## src/rtl/riscv_soft_pkg.sv

```systemverilog
// Shared definitions for the riscv-soft register file: default sizes, the
// register-address type and the hardwired-zero register constant.
package riscv_soft_pkg;

    localparam int unsigned XPR_LEN_DEF  = 32;
    localparam int unsigned NUM_REGS_DEF = 32;
    localparam int unsigned REG_AW       = $clog2(NUM_REGS_DEF);

    typedef logic [REG_AW-1:0] reg_addr_t;

    localparam reg_addr_t X0 = '0;

endpackage

```

## src/rtl/riscv_soft_regfile_rdport.sv

```systemverilog
// One combinational read port: storage mux, x0 zeroing and readiness from the
// busy vector. Optional macro RISCV_SOFT_REGFILE_BYPASS_EN forwards same-cycle
// writeback data, and marks the port ready.
module riscv_soft_regfile_rdport
    import riscv_soft_pkg::*;
#(
    parameter int unsigned XPR_LEN  = XPR_LEN_DEF,
    parameter int unsigned NUM_REGS = NUM_REGS_DEF,
    parameter int unsigned NUM_WR   = 1,
    localparam int unsigned AW      = $clog2(NUM_REGS)
) (
    input  logic [AW-1:0]             addr,
`ifdef RISCV_SOFT_REGFILE_BYPASS_EN
    input  logic [NUM_WR-1:0]         wr_en,
    input  logic [NUM_WR*AW-1:0]      wr_addr,
    input  logic [NUM_WR*XPR_LEN-1:0] wr_data,
`endif
    input  logic [XPR_LEN-1:0]        mem [NUM_REGS],
    input  logic [NUM_REGS-1:0]       busy,
    output logic [XPR_LEN-1:0]        data,
    output logic                      ready
);

    // Select stored value; x0 reads as zero and is never pending.
    always_comb begin
        data  = (addr == '0) ? '0 : mem[addr];
        ready = (addr == '0) || !busy[addr];
`ifdef RISCV_SOFT_REGFILE_BYPASS_EN
        // Ascending loop so the highest matching write port wins.
        if (addr != '0) begin
            for (int j = 0; j < NUM_WR; j++) begin
                if (wr_en[j] && (wr_addr[j*AW +: AW] == addr)) begin
                    data  = wr_data[j*XPR_LEN +: XPR_LEN];
                    ready = 1'b1;
                end
            end
        end
`endif
    end

endmodule

```

## src/rtl/riscv_soft_regfile_sb.sv

```systemverilog
// Integer register file with N read / M writeback ports and a write-pending
// scoreboard gating issue of producers onto busy registers.
// Optional macro RISCV_SOFT_REGFILE_BYPASS_EN enables writeback-to-read bypass.
module riscv_soft_regfile_sb
    import riscv_soft_pkg::*;
#(
    parameter int unsigned XPR_LEN  = XPR_LEN_DEF,
    parameter int unsigned NUM_REGS = NUM_REGS_DEF,
    parameter int unsigned NUM_RD   = 2,
    parameter int unsigned NUM_WR   = 1,
    localparam int unsigned AW      = $clog2(NUM_REGS)
) (
    input  logic                      clk,
    input  logic                      reset,
    input  logic [NUM_RD*AW-1:0]      rd_addr,
    output logic [NUM_RD*XPR_LEN-1:0] rd_data,
    output logic [NUM_RD-1:0]         rd_ready,
    input  logic [NUM_WR-1:0]         wr_en,
    input  logic [NUM_WR*AW-1:0]      wr_addr,
    input  logic [NUM_WR*XPR_LEN-1:0] wr_data,
    input  logic                      iss_valid,
    input  logic [AW-1:0]             iss_addr,
    output logic                      iss_ready,
    output logic [AW:0]               busy_count
);

    logic [XPR_LEN-1:0]  mem [NUM_REGS];
    logic [NUM_REGS-1:0] busy;
    logic [NUM_REGS-1:0] busy_d;
    logic [AW:0]         busy_cnt_d;
    logic                wb_hit;

    // Issue is accepted unless the target is pending and not retiring now.
    always_comb begin
        wb_hit = 1'b0;
        for (int j = 0; j < NUM_WR; j++) begin
            if (wr_en[j] && (wr_addr[j*AW +: AW] == iss_addr)) begin
                wb_hit = 1'b1;
            end
        end
        iss_ready = (iss_addr == '0) || !busy[iss_addr] || wb_hit;
    end

    // Next busy vector: writebacks clear, then an accepted issue sets (set wins).
    always_comb begin
        busy_d = busy;
        for (int j = 0; j < NUM_WR; j++) begin
            if (wr_en[j] && (wr_addr[j*AW +: AW] != '0)) begin
                busy_d[wr_addr[j*AW +: AW]] = 1'b0;
            end
        end
        if (iss_valid && iss_ready && (iss_addr != '0)) begin
            busy_d[iss_addr] = 1'b1;
        end
        busy_cnt_d = '0;
        for (int r = 0; r < NUM_REGS; r++) begin
            busy_cnt_d = busy_cnt_d + {{AW{1'b0}}, busy_d[r]};
        end
    end

    // Storage and scoreboard state; entry 0 is never written so it stays zero.
    always_ff @(posedge clk or negedge reset) begin
        if (!reset) begin
            for (int r = 0; r < NUM_REGS; r++) begin
                mem[r] <= '0;
            end
            busy       <= '0;
            busy_count <= '0;
        end else begin
            for (int j = 0; j < NUM_WR; j++) begin
                if (wr_en[j] && (wr_addr[j*AW +: AW] != '0)) begin
                    mem[wr_addr[j*AW +: AW]] <= wr_data[j*XPR_LEN +: XPR_LEN];
                end
            end
            busy       <= busy_d;
            busy_count <= busy_cnt_d;
        end
    end

    // One read port per rd_addr slot.
    for (genvar i = 0; i < NUM_RD; i++) begin : g_rd
        riscv_soft_regfile_rdport #(
            .XPR_LEN  (XPR_LEN),
            .NUM_REGS (NUM_REGS),
            .NUM_WR   (NUM_WR)
        ) u_rdport (
            .addr    (rd_addr[i*AW +: AW]),
`ifdef RISCV_SOFT_REGFILE_BYPASS_EN
            .wr_en   (wr_en),
            .wr_addr (wr_addr),
            .wr_data (wr_data),
`endif
            .mem     (mem),
            .busy    (busy),
            .data    (rd_data[i*XPR_LEN +: XPR_LEN]),
            .ready   (rd_ready[i])
        );
    end

endmodule

```

## config.mk

```make
export PLATFORM = ihp-sg13g2
export DESIGN_NAME = riscv_soft_regfile_sb
export DESIGN_NICKNAME = d
export VERILOG_FILES = /design/src/rtl/riscv_soft_pkg.sv /design/src/rtl/riscv_soft_regfile_rdport.sv /design/src/rtl/riscv_soft_regfile_sb.sv
export SDC_FILE = /design/constraint.sdc
export NUM_CORES = 2
export LEC_CHECK = 0
export BUFFER_PORTS_ARGS = -buffer_cell sg13g2_buf_2
export CAP_MARGIN = 20
export CORE_MARGIN = 24
export CORE_UTILIZATION = 55
export DETAILED_ROUTE_END_ITERATION = 12
export PLACE_DENSITY = 0.78
export SYNTH_ARGS = -nofsm -noshare
export SYNTH_HDL_FRONTEND = slang
export SYNTH_SLANG_ARGS = --single-unit
```

## constraint.sdc

```tcl
create_clock -name clk -period 3.5 [get_ports clk]
set_input_delay 0.175 -clock clk [delete_from_list [all_inputs] [get_ports clk]]
set_output_delay 0.175 -clock clk [all_outputs]
set_load 0.02 [all_outputs]
```

==> metrics.cfg <==
[grt]
track_usage_pct = 12.5
grt-ovfl-total = 0
grt_pass1_vias = 39327
grt_pass1_wl_mm = 336
antenna_found_initial = 0
grt_start_max_net_pins = 17

[clock_network]
clk_path_buf_depth = 4
cts.sinks = 1029
path_clk_slew_ns = 0.03
cts_tree = done
clk_latency_ns = 0.41
h-tree-depth = 5
cts_buffers = 178
cts_root_buf = buf_16

[floorplan]
die_area_um2 = 233000
nWellTaps = 0
die_w_um = 483
ios = 129
die_h_um = 483
rows = 114
start_util_pct = 55.5
core_um2 = 187000

[layout]
fillers = 8172
syn2layout_area_growth_pct = 11.0
drive_gt1_share_pct = 8.19
nNetsFinal = 4625
final_common_cell = mux2_1
fin_cells = 4569
num_antenna_cells = 0
final_cell_mix = 1,113 x mux2_1, 1,029 x dfrbpq_1, 735 x buf_1, 585 x mux4_1, 179 x buf_16
final_cell_area_um2 = 115000

[sta]
fanout_violations = 1
finClkSkew_ns = 0.00699
timing_hold_violations_final = 0
setup_viol = 0
hold_slack_ns = 0.155
tightestPinTransition_ns = 1.36
rsz0062_at_grt = no
fmax_mhz = 310
period_minus_slack_ns = 3.23
period_share_pct = 92.3
max_slew_margin_pct = 45.9
slew_violations = 0

[power_and_ir_drop]
p_leak_nw = 5460
p_per_area_nw_per_um2 = 329
ir_drop_mv = 14.7

[critical_path]
crit_fanout = 5
rr_startpoint = busy[6]$_DFF_PN0_
end_kind = flip-flop
crit_end = busy_count[4]$_DFF_PN0_
crit_arrival_ns = 3.52
rr_worst_depth = 19
rr_endpoint = busy_count[4]$_DFF_PN0_
timing.critical_path.from = busy[6]$_DFF_PN0_
worstSetupPathType = reg -> reg
critPathRequiredTime_ns = 3.79
reg2reg_slack_ns = 0.27
worstSetupStartpointType = flip-flop

[synth]
netlist.area_leader.share_pct = 48.5
ys_warn_count = 1
yosysSeqAreaShare_pct = 48.5
synth_ff_type = dfrbpq_1
ys_seq_elements = 1029
yosys.area.top_type = dfrbpq_1
synth_area_per_cell_um2 = 26.2
synth.area.top_cells = dfrbpq_1 49%, mux4_1 21%, mux2_1 19%
ys_types = 42
syn_area_um2 = 104000
syn-instance-count = 3963
synth_nets = 4019

[run_status]
violations = max-fanout violations
status = complete, but fails checks

[place]
port_buffers = 128
hpwl_mm = 169
gp_congestion = 0.521
placed_area_um2 = 107000
dp_cells = 4346

[routing]
routed_wl_mm = 233
drc = 0
firstDrtPassIters = 5
drtAntennaViolNets = 0
wl_per_cell_um = 50.9
vias = 37360
vias_per_cell = 8.18
drt_iter0_drc = 2378

[run]
maxCapViolCount = 0

[hold_path]
hold_path_class = in -> reg

==> critical path, stage by stage, from the launching register on <==
cell      delay [ns]
dfrbpq_1        0.22
mux2_1          0.13
nand4_1         0.06
nand3_1         0.11
or4_1           0.24
o21ai_1         0.21
nor2b_1         0.19
a22oi_1         0.20
xnor2_1         0.27
mux2_2          0.26
nor2_2          0.14
xnor2_1         0.17
xnor2_1         0.13
buf_2           0.12
nand2_2         0.07
a21o_1          0.15
a22oi_1         0.11
a221oi_1        0.09
o21ai_1         0.12
and3_1          0.14
==> where the power goes <==
part	switching [mW]	total, mW	internal (mW)
clock network	3.71	11.2	7.46
logic	2.78	6.50	3.73
registers	1.23	20.2	19.0
==> logic make-up after synthesis <==
kind of cell / synth area share (%)
XOR/XNOR: 0.685
AND/OR/NAND/NOR: 2.65
AO/OA/AOI/OAI: 2.77
multiplexers: 41.0
buffers and inverters: 4.39
flip-flops: 48.5
other: 0.00699
==> cell usage after synthesis, types with 2 or more instances <==
cell,instances
buf_4,11
nand3_1,37
nor4_1,2
mux4_1,585
buf_2,28
nor2b_1,50
inv_2,2
or3_1,2
and3_1,9
a21o_1,19
xor2_1,5
buf_16,4
a221oi_1,6
nor2b_2,2
buf_1,461
a21oi_2,4
o21ai_1,59
and2_1,9
a21o_2,2
nand2b_1,30
nand4_1,12
nor3_1,14
and4_1,2
nor3_2,4
dfrbpq_1,1029
a22oi_1,55
nand2_1,58
or2_1,6
xnor2_1,44
inv_1,67
a21oi_1,147
buf_8,10
mux2_2,2
nand3b_1,4
nor2_2,3
nor2_1,61
mux2_1,1113
==> layout make-up <==
class / count / area (µm²) / area share [%]
tie: 1 / 7.26 / 0.00630
sequential: 1029 / 50400 / 43.7
inverter: 69 / 379 / 0.329
timing repair buffer: 940 / 7470 / 6.48
multi-input combinational: 2350 / 48900 / 42.4
clock buffer: 180 / 8140 / 7.06
==> state kept, by name, summed over array words and instances, names as in the netlist <==
signal and count:
busy_count 6, busy 31, mem 992
==> metrics by stage <==
step | power [mW] | TNS [ns] | util (%) | setup slack (ns)
2_1_floorplan | 24.9 | 0 | - | 0.504
3_3_place_gp | 26.5 | -0.0145 | 56.9 | -0.0145
3_5_place_dp | 26.6 | -0.0656 | 56.9 | -0.0527
4_1_cts | 37.7 | 0 | 61.5 | 0.107
5_1_grt | 39.0 | 0 | 61.6 | 0.0110
6_report | 37.9 | 0 | 61.6 | 0.270
==> metal layers <==
layer | wire (µm) | vias up | GRT usage (%)
Metal1 | - | 17691 | -
Metal2 | 115000 | 18621 | 29.4
Metal3 | 108000 | 1032 | 21.0
Metal4 | 8690 | 16 | 0.459
Metal5 | 156 | - | 0
==> worst min-delay path by stage <==
| stage | slack (ns) | end | from | cells after the start |
|---|---|---|---|---|
| floorplan | 0.27 | busy[10]$_DFF_PN0_ | reset | 0 |
| global placement | 0.32 | mem[886]$_DFFE_PN0P_ | mem[886]$_DFFE_PN0P_ | 1 |
| detailed placement | 0.32 | mem[864]$_DFFE_PN0P_ | mem[864]$_DFFE_PN0P_ | 1 |
| CTS | 0.07 | busy[28]$_DFF_PN0_ | iss_addr[3] | 4 |
| global route | 0.10 | busy[28]$_DFF_PN0_ | iss_addr[3] | 4 |
| finish | 0.16 | busy[28]$_DFF_PN0_ | iss_addr[3] | 4 |
==> what timing repair did <==
item / 4_1_cts / 5_1_grt
hold buffers: 33 / 0
endpoints found under the setup margin: 0 / 3
endpoints found under the hold margin: 121 / 0
resized for setup: 0 / 0
setup buffers: 0 / 10
Note: power is estimated with default switching activity, not from simulation.
